[config.mk]
export PLATFORM = ihp-sg13g2
export DESIGN_NAME = alu_arbiter_flat
export DESIGN_NICKNAME = d
export VERILOG_FILES = /design/src/rtl/alu_arbiter_if.sv /design/src/rtl/alu_arbiter.sv /design/src/flat_wrapper.sv
export SDC_FILE = /design/constraint.sdc
export NUM_CORES = 1
export LEC_CHECK = 0
export ABC_CLOCK_PERIOD_IN_PS = 4200
export BUFFER_PORTS_ARGS = -buffer_cell sg13g2_buf_2
export CORE_ASPECT_RATIO = 1.2
export CORE_UTILIZATION = 35
export DETAILED_ROUTE_END_ITERATION = 10
export SYNTH_ARGS = -nofsm -noshare
export SYNTH_HDL_FRONTEND = slang
export SYNTH_SLANG_ARGS = --single-unit
[constraint.sdc]
create_clock -name clock -period 4.2 [get_ports clock]
set_input_delay 0.63 -clock clock [delete_from_list [all_inputs] [get_ports clock]]
set_output_delay 0.63 -clock clock [all_outputs]
set_load 0.01 [all_outputs]
[src/rtl/alu_arbiter_if.sv]
// -----------------------------------------------------------------------------
// alu_arbiter_if
// Bundles the signals that connect the ALU arbiter to its two requesters, to
// the shared single-cycle ALU, and to the response consumer.
//
//   req0_* / req1_*  : operation handshakes (valid/ready + control, a, b)
//   alu_*            : registered ALU inputs and the ALU's result/zero flag
//   rsp_*            : response handshake carrying id, result, zero, err
//
// Modports:
//   slave  - the arbiter's view (consumes requests, drives the ALU inputs and
//            the response)
//   master - the environment's view (requesters, ALU and response consumer)
// -----------------------------------------------------------------------------
interface alu_arbiter_if #(
    parameter int WIDTH  = 32,
    parameter int CTRL_W = 4
);
    // Requester 0
    logic              req0_valid;
    logic              req0_ready;
    logic [CTRL_W-1:0] req0_control;
    logic [WIDTH-1:0]  req0_a;
    logic [WIDTH-1:0]  req0_b;

    // Requester 1
    logic              req1_valid;
    logic              req1_ready;
    logic [CTRL_W-1:0] req1_control;
    logic [WIDTH-1:0]  req1_a;
    logic [WIDTH-1:0]  req1_b;

    // Shared ALU
    logic [CTRL_W-1:0] alu_control;
    logic [WIDTH-1:0]  alu_a;
    logic [WIDTH-1:0]  alu_b;
    logic [WIDTH-1:0]  alu_result;
    logic              alu_zero;

    // Response
    logic              rsp_valid;
    logic              rsp_ready;
    logic              rsp_id;
    logic [WIDTH-1:0]  rsp_result;
    logic              rsp_zero;
    logic              rsp_err;

    modport slave (
        input  req0_valid, req0_control, req0_a, req0_b,
        output req0_ready,
        input  req1_valid, req1_control, req1_a, req1_b,
        output req1_ready,
        output alu_control, alu_a, alu_b,
        input  alu_result, alu_zero,
        output rsp_valid, rsp_id, rsp_result, rsp_zero, rsp_err,
        input  rsp_ready
    );

    modport master (
        output req0_valid, req0_control, req0_a, req0_b,
        input  req0_ready,
        output req1_valid, req1_control, req1_a, req1_b,
        input  req1_ready,
        input  alu_control, alu_a, alu_b,
        output alu_result, alu_zero,
        input  rsp_valid, rsp_id, rsp_result, rsp_zero, rsp_err,
        output rsp_ready
    );
endinterface

[src/rtl/alu_arbiter.sv]
// -----------------------------------------------------------------------------
// alu_arbiter
// Shares one single-cycle ALU between two requesters with round-robin
// arbitration. A granted operation is registered onto the ALU inputs, the
// ALU output is captured one cycle later, and the result is returned with the
// requester id through a response handshake. One operation is in flight at a
// time (IDLE -> EXEC -> RESP), so peak throughput is one op per 3 cycles.
//
// Ports:
//   clock  - rising-edge clock
//   reset  - asynchronous, active-high reset
//   bus    - alu_arbiter_if.slave: request handshakes, ALU inputs/outputs,
//            response handshake
// -----------------------------------------------------------------------------
module alu_arbiter #(
    parameter int WIDTH  = 32,
    parameter int CTRL_W = 4
) (
    input  logic         clock,
    input  logic         reset,
    alu_arbiter_if.slave bus
);

    typedef enum logic [1:0] {
        IDLE = 2'd0,
        EXEC = 2'd1,
        RESP = 2'd2
    } state_t;

    state_t            state_q,       state_d;
    logic              last_grant_q,  last_grant_d;
    logic              id_q,          id_d;
    logic [CTRL_W-1:0] alu_control_q, alu_control_d;
    logic [WIDTH-1:0]  alu_a_q,       alu_a_d;
    logic [WIDTH-1:0]  alu_b_q,       alu_b_d;
    logic              rsp_id_q,      rsp_id_d;
    logic [WIDTH-1:0]  rsp_result_q,  rsp_result_d;
    logic              rsp_zero_q,    rsp_zero_d;
    logic              rsp_err_q,     rsp_err_d;

    logic              grant_sel;
    logic              accept_ok;
    logic              req0_ready;
    logic              req1_ready;

    // Op codes the ALU implements: AND, OR, ADD, SUB, SLT, NOR.
    function automatic logic op_supported(input logic [CTRL_W-1:0] code);
        logic ok;
        ok = 1'b0;
        case (code)
            CTRL_W'(4'b0000): ok = 1'b1;
            CTRL_W'(4'b0001): ok = 1'b1;
            CTRL_W'(4'b0010): ok = 1'b1;
            CTRL_W'(4'b0110): ok = 1'b1;
            CTRL_W'(4'b0111): ok = 1'b1;
            CTRL_W'(4'b1100): ok = 1'b1;
            default:          ok = 1'b0;
        endcase
        return ok;
    endfunction

    // Round-robin pick: a lone requester wins outright; on contention the
    // requester not served last time wins.
    always_comb begin
        grant_sel = 1'b0;
        if (bus.req0_valid && bus.req1_valid) begin
            grant_sel = ~last_grant_q;
        end else if (bus.req1_valid) begin
            grant_sel = 1'b1;
        end
    end

    // Readies are gated by reset as well so that both drop the instant reset
    // is asserted, even though the state register already reads IDLE.
    assign accept_ok  = (state_q == IDLE) && !reset;
    assign req0_ready = accept_ok && bus.req0_valid && (grant_sel == 1'b0);
    assign req1_ready = accept_ok && bus.req1_valid && (grant_sel == 1'b1);

    always_comb begin
        state_d       = state_q;
        last_grant_d  = last_grant_q;
        id_d          = id_q;
        alu_control_d = alu_control_q;
        alu_a_d       = alu_a_q;
        alu_b_d       = alu_b_q;
        rsp_id_d      = rsp_id_q;
        rsp_result_d  = rsp_result_q;
        rsp_zero_d    = rsp_zero_q;
        rsp_err_d     = rsp_err_q;

        case (state_q)
            IDLE: begin
                if (req0_ready || req1_ready) begin
                    if (grant_sel) begin
                        alu_control_d = bus.req1_control;
                        alu_a_d       = bus.req1_a;
                        alu_b_d       = bus.req1_b;
                    end else begin
                        alu_control_d = bus.req0_control;
                        alu_a_d       = bus.req0_a;
                        alu_b_d       = bus.req0_b;
                    end
                    id_d         = grant_sel;
                    last_grant_d = grant_sel;
                    state_d      = EXEC;
                end
            end

            EXEC: begin
                // An unsupported code returns a clean zero rather than
                // whatever the ALU happens to drive for it.
                rsp_id_d = id_q;
                if (op_supported(alu_control_q)) begin
                    rsp_result_d = bus.alu_result;
                    rsp_zero_d   = bus.alu_zero;
                    rsp_err_d    = 1'b0;
                end else begin
                    rsp_result_d = '0;
                    rsp_zero_d   = 1'b0;
                    rsp_err_d    = 1'b1;
                end
                state_d = RESP;
            end

            RESP: begin
                if (bus.rsp_ready) begin
                    state_d = IDLE;
                end
            end

            default: begin
                state_d = IDLE;
            end
        endcase
    end

    // last_grant resets to 1 so requester 0 wins the first contention.
    always_ff @(posedge clock or posedge reset) begin
        if (reset) begin
            state_q       <= IDLE;
            last_grant_q  <= 1'b1;
            id_q          <= 1'b0;
            alu_control_q <= '0;
            alu_a_q       <= '0;
            alu_b_q       <= '0;
            rsp_id_q      <= 1'b0;
            rsp_result_q  <= '0;
            rsp_zero_q    <= 1'b0;
            rsp_err_q     <= 1'b0;
        end else begin
            state_q       <= state_d;
            last_grant_q  <= last_grant_d;
            id_q          <= id_d;
            alu_control_q <= alu_control_d;
            alu_a_q       <= alu_a_d;
            alu_b_q       <= alu_b_d;
            rsp_id_q      <= rsp_id_d;
            rsp_result_q  <= rsp_result_d;
            rsp_zero_q    <= rsp_zero_d;
            rsp_err_q     <= rsp_err_d;
        end
    end

    assign bus.req0_ready  = req0_ready;
    assign bus.req1_ready  = req1_ready;
    assign bus.alu_control = alu_control_q;
    assign bus.alu_a       = alu_a_q;
    assign bus.alu_b       = alu_b_q;
    // Pure decode of the state register: no path from rsp_ready.
    assign bus.rsp_valid   = (state_q == RESP);
    assign bus.rsp_id      = rsp_id_q;
    assign bus.rsp_result  = rsp_result_q;
    assign bus.rsp_zero    = rsp_zero_q;
    assign bus.rsp_err     = rsp_err_q;

endmodule

[src/flat_wrapper.sv]
// flat-port wrapper written by rule: the top's interface ports become plain ports
module alu_arbiter_flat 
#(
    parameter int WIDTH  = 32,
    parameter int CTRL_W = 4
)
  (clock, reset, bus_req0_valid, bus_req0_control, bus_req0_a, bus_req0_b, bus_req0_ready, bus_req1_valid, bus_req1_control, bus_req1_a, bus_req1_b, bus_req1_ready, bus_alu_control, bus_alu_a, bus_alu_b, bus_alu_result, bus_alu_zero, bus_rsp_valid, bus_rsp_id, bus_rsp_result, bus_rsp_zero, bus_rsp_err, bus_rsp_ready);
  alu_arbiter_if #(.WIDTH(WIDTH), .CTRL_W(CTRL_W)) bus_i ();
  input  logic clock;
  input  logic reset;
  input wire logic [$bits(bus_i.req0_valid)-1:0] bus_req0_valid;
  input wire logic [$bits(bus_i.req0_control)-1:0] bus_req0_control;
  input wire logic [$bits(bus_i.req0_a)-1:0] bus_req0_a;
  input wire logic [$bits(bus_i.req0_b)-1:0] bus_req0_b;
  output wire logic [$bits(bus_i.req0_ready)-1:0] bus_req0_ready;
  input wire logic [$bits(bus_i.req1_valid)-1:0] bus_req1_valid;
  input wire logic [$bits(bus_i.req1_control)-1:0] bus_req1_control;
  input wire logic [$bits(bus_i.req1_a)-1:0] bus_req1_a;
  input wire logic [$bits(bus_i.req1_b)-1:0] bus_req1_b;
  output wire logic [$bits(bus_i.req1_ready)-1:0] bus_req1_ready;
  output wire logic [$bits(bus_i.alu_control)-1:0] bus_alu_control;
  output wire logic [$bits(bus_i.alu_a)-1:0] bus_alu_a;
  output wire logic [$bits(bus_i.alu_b)-1:0] bus_alu_b;
  input wire logic [$bits(bus_i.alu_result)-1:0] bus_alu_result;
  input wire logic [$bits(bus_i.alu_zero)-1:0] bus_alu_zero;
  output wire logic [$bits(bus_i.rsp_valid)-1:0] bus_rsp_valid;
  output wire logic [$bits(bus_i.rsp_id)-1:0] bus_rsp_id;
  output wire logic [$bits(bus_i.rsp_result)-1:0] bus_rsp_result;
  output wire logic [$bits(bus_i.rsp_zero)-1:0] bus_rsp_zero;
  output wire logic [$bits(bus_i.rsp_err)-1:0] bus_rsp_err;
  input wire logic [$bits(bus_i.rsp_ready)-1:0] bus_rsp_ready;
  assign bus_i.req0_valid = bus_req0_valid;
  assign bus_i.req0_control = bus_req0_control;
  assign bus_i.req0_a = bus_req0_a;
  assign bus_i.req0_b = bus_req0_b;
  assign bus_req0_ready = bus_i.req0_ready;
  assign bus_i.req1_valid = bus_req1_valid;
  assign bus_i.req1_control = bus_req1_control;
  assign bus_i.req1_a = bus_req1_a;
  assign bus_i.req1_b = bus_req1_b;
  assign bus_req1_ready = bus_i.req1_ready;
  assign bus_alu_control = bus_i.alu_control;
  assign bus_alu_a = bus_i.alu_a;
  assign bus_alu_b = bus_i.alu_b;
  assign bus_i.alu_result = bus_alu_result;
  assign bus_i.alu_zero = bus_alu_zero;
  assign bus_rsp_valid = bus_i.rsp_valid;
  assign bus_rsp_id = bus_i.rsp_id;
  assign bus_rsp_result = bus_i.rsp_result;
  assign bus_rsp_zero = bus_i.rsp_zero;
  assign bus_rsp_err = bus_i.rsp_err;
  assign bus_i.rsp_ready = bus_rsp_ready;
  alu_arbiter #(.WIDTH(WIDTH), .CTRL_W(CTRL_W)) u_core (.clock(clock), .reset(reset), .bus(bus_i));
endmodule
==> results of run 1 <==
where the power goes:
group	internal, µW	switching [µW]
combinational	452	499
sequential	2010	156
clock	573	284
total	3040	940
registers in the layout (all words and copies together), names as in the netlist:
register	flops
u_core.bus.rsp_result	32
u_core.bus.alu_control	4
u_core.bus.rsp_zero	1
u_core.bus.alu_b	32
u_core.bus.rsp_id	1
u_core.bus.rsp_err	1
u_core.id_q	1
u_core.bus.alu_a	32
u_core.state_q	2
u_core.last_grant_q	1
critical path: stages:
cell,delay [ns]
buf_2,0.07
nor3_2,0.15
and3_2,0.25
buf_1,0.17
buf_1,0.15
buf_1,0.17
buf_1,0.19
buf_1,0.19
a22oi_1,0.12
o21ai_1,0.05
final timing paths:
kind	to	slack, ns
min in group asynchronous	u_core.bus.rsp_result[14]	0.65
max reg2reg	u_core.bus.alu_b[9]	2.39
max in group asynchronous	u_core.bus.alu_b[6]	2.53
min	u_core.bus.alu_a[13]	0.30
min reg2reg	u_core.bus.alu_a[13]	0.30
max	u_core.bus.alu_b[9]	2.22
Yosys cell counts:
cell type,number,area share [%]
dfrbpq_1,107,61
and3_1,1,0.15
a21o_1,2,0.29
mux2_1,9,1.9
inv_2,1,0.084
nand3b_1,1,0.15
o21ai_1,66,6.9
inv_1,66,4.2
buf_4,2,0.34
buf_1,12,1.0
xnor2_1,1,0.17
and2_1,1,0.10
a221oi_1,1,0.17
a21oi_1,33,3.5
nor3_2,1,0.19
nand2_1,70,5.9
and3_2,1,0.15
buf_2,7,0.73
nand2b_1,3,0.31
nor2b_1,2,0.21
buf_8,8,2.2
buf_16,5,2.6
a22oi_1,65,8.2
metal layers:
layer   up-vias  GRT usage [%]
Metal5        -              0
Metal4        0        0.06069
Metal3       75          12.87
Metal2     1931          19.26
Metal1     2312              -
kinds of logic after synthesis:
group,count (synthesis),synth area share (%)
flip-flops,107,60.66
AO/OA/AOI/OAI,167,19.02
XOR/XNOR,1,0.1680
multiplexers,9,1.890
buffers and inverters,101,11.13
AND/OR/NAND/NOR,80,7.139
placed cells by master (no fill, tap or decap), types with 2 or more instances in the layout:
master    count
buf_2       279
a21oi_1      33
nand2_1      70
nor2b_1       2
nand2b_1      3
inv_1        71
buf_1        61
o21ai_1      66
dfrbpq_1    107
buf_16       16
a22oi_1      65
a21o_1        2
mux2_1        9
per-stage QoR:
| step | hold slack [ns] | cell area, µm² | power (µW) | std cells | setup slack [ns] |
|---|---|---|---|---|---|
| after floorplan | 0.2796 | 8644 | 2643 | 465 | 1.524 |
| after global placement | 0.2867 | 11020 | 3126 | 771 | 1.963 |
| after detailed placement | 0.2907 | 11020 | 3148 | 771 | 1.899 |
| after CTS | 0.2999 | 11800 | 4020 | 793 | 2.212 |
| after global routing | 0.3153 | 11800 | 4169 | 793 | 2.048 |
| final | 0.2960 | 11800 | 3977 | 793 | 2.216 |
area by class of cell:
cell class	instances	area, µm²	area share, %
clock inverter	5	27.22	0.2307
multi-input combinational	257	2440	20.68
sequential	107	5242	44.43
inverter	67	366.5	3.106
timing repair buffer	340	2974	25.20
clock buffer	17	749.3	6.351
==> metrics.txt, run 1 <==
Die X 178.5 µm; average size of a mapped cell between 15 and 20 µm²; Cells after Synth 465; Final min period between 1.5 and 2 ns; initial antenna violation count 0; uppermost layer routed Metal4; Total Routing Usage GR between 7 and 8%; RSZ-0062 raised after global routing false; CP Capture Type flop; DR DRC count 0; Yosys reg bits 107; Nets 964; Max Cap Viol 0; drt pass-1 iters 4; beginning of the worst hold path u_core.bus.alu_a[13]; DP Wirelength 18930 µm; row cnt 45; CTS tree built; Detail Route Antenna Nets 0; fin util between 40 and 50%; post-CTS setup buffer count 0; power per cell area 337.0 mW/mm²; worst-path fanout max 8; Fmax 0.5040 GHz; area delta synth->final 36.50%; clk_skew between 0.002 and 0.0025 ns; Metal2 wire length 11660 µm; Crit Path Category in2reg; Setup crit start reset; synth warn 1; die area 0.03697 mm²; vias per cell 5.445; Buffers on Ports approximately 280; syn_nets 639; initial core utilization 35.53%; fraction of layout cells with a size suffix above 1 a little under two fifths; H-tree levels 4; Distinct cells, synth 23; Worst EP required 4.36 ns; largest net degree at the start of global routing 17; # diodes 0; Arrival @ worst endpoint 2.14 ns; Reg2Reg Depth 9; fillcell total 1448; status complete, but fails checks; startpoint types input pin; Root Driver buf_8; Mapped Area 0.008644 mm²; post-cts sizing count 0; final WL 22300 µm; Die Ht slightly above 200 µm; clk buf depth 2; clock insertion delay at the later pin of the skew report ~0.29 ns; CORE AREA 0.02433 mm²; gr ovfl total 0; tap cells 0; vias in the first global route 4775; Starting DRT DRC Count 202; post-cts hold buffer count 0; setup TNS 0 ns; routability cong. 0.5995; Metal4 wire len 490 µm; Setup Viol. Count Final 0; first-pass GRT wire length 33150 µm; Final Hold Fails 0; clk slew on worst S/H paths 0.03 ns; DR WL/cell between 20 and 30 µm; leakage 0.8580 µW; worst slew margin relative to its limit 83.26%; clk sinks 107; via count about 4300; Hold WC Path Type reg2reg; worst-margin pin slew 0.4197 ns; period utilisation layout 47.24%; total CTS buffers 17; failing checks max-fanout violations; R2R Path Start u_core.state_q[0]; I/O pin count 280; Slew Limit Fails 0; Worst VDD drop 0.004582 V; max-fanout violation count 1; worst hold path depth 2; Seq/Total Area, Yosys between 60% and 70%; Metal3 Routed Length 10140 µm
(Power assumes the default switching activity.)
==> inputs of run 2 (changes only) <==
ABC_CLOCK_PERIOD_IN_PS = 1660   (was 4200)
PLACE_DENSITY = 0.67   (was default)
clock period = 1.66 ns   (was 4.2 ns; I/O delays follow)
==> metrics.txt, run 2 (synthesized netlist as in run 1, its figures left out) <==
most frequent cells in the layout 289 x buf_2, 107 x dfrbpq_1, 70 x nand2_1, 70 x inv_1, 66 x o21ai_1 (was 279 x buf_2, 107 x dfrbpq_1, 71 x inv_1); Nets 976 (was 964); Setup Viol. Count Final 0 (unchanged); Reg2Reg Setup Slack 0.42 ns (was 2.39 ns); worst hold path depth 3 (was 2); DP Wirelength 19310 µm (was 18930 µm); Worst VDD drop 0.008288 V (was 0.004582 V); setup TNS 0 ns (unchanged); startpoint types flop (was input pin); max-fanout violation count 1 (unchanged); R2R Path Start u_core.state_q[0] (unchanged); Metal2 wire length 11940 µm (was 11660 µm); Int Power 7711 µW (was 3036 µW); drt pass-1 iters 4 (unchanged); Arrival @ worst endpoint 1.25 ns (was 2.14 ns); leakage 0.8481 µW (was 0.8580 µW); Detail Route Antenna Nets 0 (unchanged); Placed Instances 783 (was 771); fin util 49.07% (was 48.49%); Worst EP required 1.41 ns (was 4.36 ns); RSZ-0062 raised after global routing false (unchanged); initial core utilization 35.53% (unchanged); fillcell total 1453 (was 1448); post-CTS setup buffer count 0 (unchanged); fraction of layout cells with a size suffix above 1 38.76% (was 37.70%); vias per cell 5.430 (was 5.445); Buffers on Ports 279 (unchanged); beginning of the worst hold path bus_alu_result[6] (was u_core.bus.alu_a[13]); Die X 178.5 µm (unchanged); period utilisation layout 90.53%; clock insertion delay at the later pin of the skew report 0.29 ns (about the same); worst-path fanout max 7 (was 8); Setup crit start u_core.state_q[0] (was reset); initial antenna violation count 0 (unchanged); power per cell area 846.0 mW/mm² (was 337.0 mW/mm²); Final min period 1.503 ns; Fmax 0.6654 GHz; clock network fraction of design power 21.7% (was 21.6%); part of the power in registers 54.0% (was 54.5%); DR WL/cell 28.60 µm (was 28.12 µm); CORE AREA 0.02433 mm² (unchanged); clk buf depth 2 (unchanged); DR DRC count 0 (unchanged); switching portion of total power 23.65% (was 23.63%); Starting DRT DRC Count 245 (was 202); worst reg2reg endpoint u_core.bus.alu_b[25] (was u_core.bus.alu_b[9]); Reg2Reg Depth 6 (was 9); post-cts sizing count 0 (unchanged); # diodes 0 (unchanged); gr ovfl total 0 (unchanged); net switching power 2388 µW (was 939.6 µW); Total Routing Usage GR 8.113% (was 7.898%); Final Hold Fails 0 (unchanged); tap cells 0 (unchanged); clk sinks 107 (unchanged); clk slew on worst S/H paths 0.03 ns (about the same); routability cong. 0.6032 (was 0.5995); Crit Path Category reg2out (was in2reg); Comb power frac 24.3% (was 23.9%); failing checks max-fanout violations (unchanged); first-pass GRT wire length 33390 µm (was 33150 µm); status complete, but fails checks (unchanged); CTS tree built (unchanged); final WL 23020 µm (was 22300 µm); CP Capture Type output port (was flop); Metal4 wire len 539 µm (was 490 µm); worst slew margin relative to its limit 82.33% (was 83.26%); via count 4371 (was 4318); clk_skew 0.002397 ns (was 0.002025 ns); Slew Limit Fails 0 (unchanged); vias in the first global route 4632 (was 4775); Metal3 Routed Length 10540 µm (was 10140 µm); total CTS buffers 17 (unchanged); Die Ht 207.2 µm (unchanged); WHS Endpoint u_core.bus.rsp_result[6] (was u_core.bus.alu_a[13]); die area 0.03697 mm² (unchanged); post-cts hold buffer count 0 (unchanged); commonest non-fill, non-tap cell in the layout buf_2 (unchanged); Max Cap Viol 0 (unchanged); Hold WC Path Type in2reg (was reg2reg); row cnt 45 (unchanged); largest net degree at the start of global routing 17 (unchanged); Root Driver buf_8 (unchanged); Final Non-Filler Cells 805 (was 793); worst-margin pin slew 0.4431 ns (was 0.4197 ns); I/O pin count 280 (unchanged); H-tree levels 4 (unchanged); area delta synth->final 38.12% (was 36.50%)
==> run 2: power groups by stage <==
| stage | sequential [µW] | combinational (µW) | clock (µW) |
|---|---|---|---|
| global placement | 5470 | 2490 | 0 |
| detailed placement | 5490 | 2500 | 0 |
| finish | 5460 | 2450 | 2190 |
| floorplan | 5670 | 1000 | 0 |
| CTS | 5470 | 2500 | 2230 |
| global route | 5550 | 2730 | 2310 |
==> run 2: worst max-delay path by stage <==
stage	end	cells past startpoint
2_1_floorplan	u_core.bus.alu_a[0]	1
3_3_place_gp	u_core.bus.alu_control[2]	7
3_5_place_dp	u_core.bus.alu_b[25]	7
4_1_cts	bus_req1_ready	4
5_1_grt	bus_req1_ready	4
6_report	bus_req1_ready	4
==> run 2: area by class of cell <==
cell class / count / area, µm² / share of cell area (%)
clock inverter: 5 / 27.22 / 0.2280
sequential: 107 / 5242 / 43.91
clock buffer: 17 / 749.3 / 6.277
multi-input combinational: 257 / 2440 / 20.44
timing repair buffer: 352 / 3112 / 26.06
inverter: 67 / 368.3 / 3.085
==> run 2: metrics by stage <==
stage / setup WS [ns] / total power, µW / hold WS [ns] / area (µm²)
floorplan: 0.2664 / 6673 / 0.2796 / 8646
global placement: 0.3577 / 7957 / 0.2850 / 11160
detailed placement: 0.2988 / 7984 / 0.2888 / 11160
CTS: 0.1308 / 10200 / 0.1057 / 11940
global route: 0.05579 / 10580 / 0.1053 / 11940
finish: 0.1572 / 10100 / 0.1257 / 11940
==> run 2: metal layers <==
layer	vias to the layer above	global-route usage, %	part of all wire [%]
Metal1	2343	-	-
Metal2	1956	19.87	52
Metal3	72	13.20	46
Metal4	0	0	2.3
Metal5	-	0	0
==> run 2: worst max-delay path: stages (launching register included) <==
cell and delay, ns:
dfrbpq_1 0.20, nor3_2 0.18, and3_1 0.27, buf_1 0.19, buf_2 0.13
==> inputs of run 3 (changes only) <==
CORE_ASPECT_RATIO = 0.9   (was 1.2)
==> metrics.txt, run 3 (synthesized netlist as in run 1, its figures left out) <==
status complete, but fails checks (unchanged); failing checks max-fanout violations (unchanged); largest net degree at the start of global routing 17 (unchanged); H-tree levels 4 (unchanged); initial antenna violation count 0 (unchanged); worst path cell trace nor3_2 -> and3_2 -> buf_1 -> buf_2 (was nor3_2 -> and3_1 -> buf_1 -> buf_2); initial core utilization 35.51% (was 35.53%); first-pass GRT wire length 33650 µm (was 33390 µm); Total Routing Usage GR 8.159% (was 8.113%); DP Wirelength 19530 µm (was 19310 µm); CP Capture Type output port (unchanged); Buffers on Ports 279 (unchanged); DR WL/cell 28.90 µm (was 28.60 µm); CORE AREA 0.02434 mm² (was 0.02433 mm²); Hold WC Path Type in2reg (unchanged); Metal2 wire length 12130 µm (was 11940 µm); clk buf depth 2 (unchanged); delay of the slowest critical-path stage 0.25 ns (was 0.27 ns); routability cong. 0.5982 (was 0.6032); worst-margin pin slew 0.3369 ns (was 0.4431 ns); die area 0.03694 mm² (was 0.03697 mm²); startpoint types flop (unchanged); Starting DRT DRC Count 192 (was 245); Fmax 0.6809 GHz (was 0.6654 GHz); post-cts hold buffer count 0 (unchanged); Crit Path Category reg2out (unchanged); gr ovfl total 0 (unchanged); Multi-input gate area 0.002440 mm² (unchanged); worst-path fanout max 8 (was 7); final WL 23320 µm (was 23020 µm); Metal4 wire len 411 µm (was 539 µm); DR DRC count 0 (unchanged); clock insertion delay at the later pin of the skew report 0.30 ns (was 0.29 ns); most frequent cells in the layout 285 x buf_2, 107 x dfrbpq_1, 70 x nand2_1, 70 x inv_1, 66 x o21ai_1 (was 289 x buf_2, 107 x dfrbpq_1, 70 x nand2_1, 70 x inv_1, 66 x o21ai_1); max-fanout violation count 1 (unchanged); clk sinks 107 (unchanged); Final min period 1.469 ns (was 1.503 ns); Die X 200.7 µm (was 178.5 µm); crit-path leading delay family simple AND/OR/NAND/NOR gates (unchanged); fillcell total 1423 (was 1453); Detail Route Antenna Nets 0 (unchanged); Root Driver buf_8 (unchanged); via count 4362 (was 4371); Comb power frac 24.5% (was 24.3%); Arrival @ worst endpoint 1.22 ns (was 1.25 ns); Bufs and invs on worst path 2 (unchanged); Final Hold Fails 0 (unchanged); worst slew margin relative to its limit 86.56% (was 82.33%); commonest non-fill, non-tap cell in the layout buf_2 (unchanged); period utilisation layout 88.47% (was 90.53%); Slew Limit Fails 0 (unchanged); row cnt 39 (was 45); Worst VDD drop 0.01192 V (was 0.008288 V); Setup Viol. Count Final 0 (unchanged); fraction of layout cells with a size suffix above 1 38.41% (was 38.76%); Worst EP required 1.41 ns (about the same); clk_skew 0.005485 ns (was 0.002397 ns); area delta synth->final 38.37% (was 38.12%); net switching power 2404 µW (was 2388 µW); Die Ht 184.1 µm (was 207.2 µm); tap cells 0 (unchanged); power per cell area 846.4 mW/mm² (was 846.0 mW/mm²); Nets 978 (was 976); drt pass-1 iters 4 (unchanged); Seq. cell area 0.005242 mm² (unchanged); I/O pin count 280 (unchanged); clock network fraction of design power 21.6% (was 21.7%); # diodes 0 (unchanged); clk slew on worst S/H paths 0.03 ns (about the same); RSZ-0062 raised after global routing false (unchanged); vias per cell 5.405 (was 5.430); post-cts sizing count 0 (unchanged); Crit-path slowest cell and3_2 (was and3_1); Metal3 Routed Length 10780 µm (was 10540 µm); Max Cap Viol 0 (unchanged); post-CTS setup buffer count 0 (unchanged); vias in the first global route 4729 (was 4632); setup TNS 0 ns (unchanged); switching portion of total power 23.75% (was 23.65%); worst hold margin 0.1197 ns (was 0.1257 ns); part of the power in registers 53.9% (was 54.0%); leakage 0.8556 µW (was 0.8481 µW); CTS tree built (unchanged); total CTS buffers 17 (unchanged); Int Power 7718 µW (was 7711 µW)
==> run 3: layout make-up <==
class	instances	area share, %
Clock inverter	5	0.2275
Inverter	67	3.079
Timing Repair Buffer	354	26.20
Clock buffer	17	6.265
Multi-Input combinational cell	257	20.40
Sequential cell	107	43.83
==> run 3: path summary, 6_finish.rpt <==
check | start | to | slack (ns) | cells after the start
max | u_core.state_q[0] | bus_req0_ready | 0.19 | 4
min | bus_alu_result[24] | u_core.bus.rsp_result[24] | 0.12 | 3
max reg2reg | u_core.state_q[0] | u_core.bus.alu_b[15] | 0.40 | 6
min reg2reg | u_core.bus.rsp_result[30] | u_core.bus.rsp_result[30] | 0.29 | 2
max in group asynchronous | reset | u_core.last_grant_q | 0.92 | 4
min in group asynchronous | reset | u_core.bus.rsp_err | 0.26 | 2
==> run 3: layer usage <==
layer | global-route usage, % | up-vias | share of wire (%)
Metal2 | 19.58 | 1956 | 52
Metal5 | 0 | - | 0
Metal1 | - | 2342 | -
Metal4 | 0 | 0 | 1.8
Metal3 | 13.61 | 64 | 46
==> run 3: power by group through the flow <==
| stage | registers, µW | logic (µW) | clock network [µW] |
|---|---|---|---|
| final | 5450 | 2480 | 2180 |
| after global routing | 5550 | 2750 | 2310 |
| after CTS | 5470 | 2530 | 2220 |
| after detailed placement | 5490 | 2530 | 0 |
| after global placement | 5480 | 2500 | 0 |
| after floorplan | 5670 | 1000 | 0 |
==> run 3: per-stage QoR <==
step	utilization, %	std cells	power (µW)	setup WS, ns	cell area, µm²
floorplan	-	465	6673	0.2664	8646
global placement	45.95	785	7978	0.2927	11180
detailed placement	45.95	785	8016	0.2655	11180
CTS	49.14	807	10220	0.1497	11960
global route	49.14	807	10600	0.08637	11960
finish	49.14	807	10120	0.1914	11960
==> run 3: worst register-to-register path, delay by kind of cell (launching register included) <==
kind                   cells  stage delay (ns)
buffers and inverters      2             0.42
AND/OR/NAND/NOR            2             0.37
AO/OA/AOI/OAI              2             0.16
flip-flops                 1             0.20
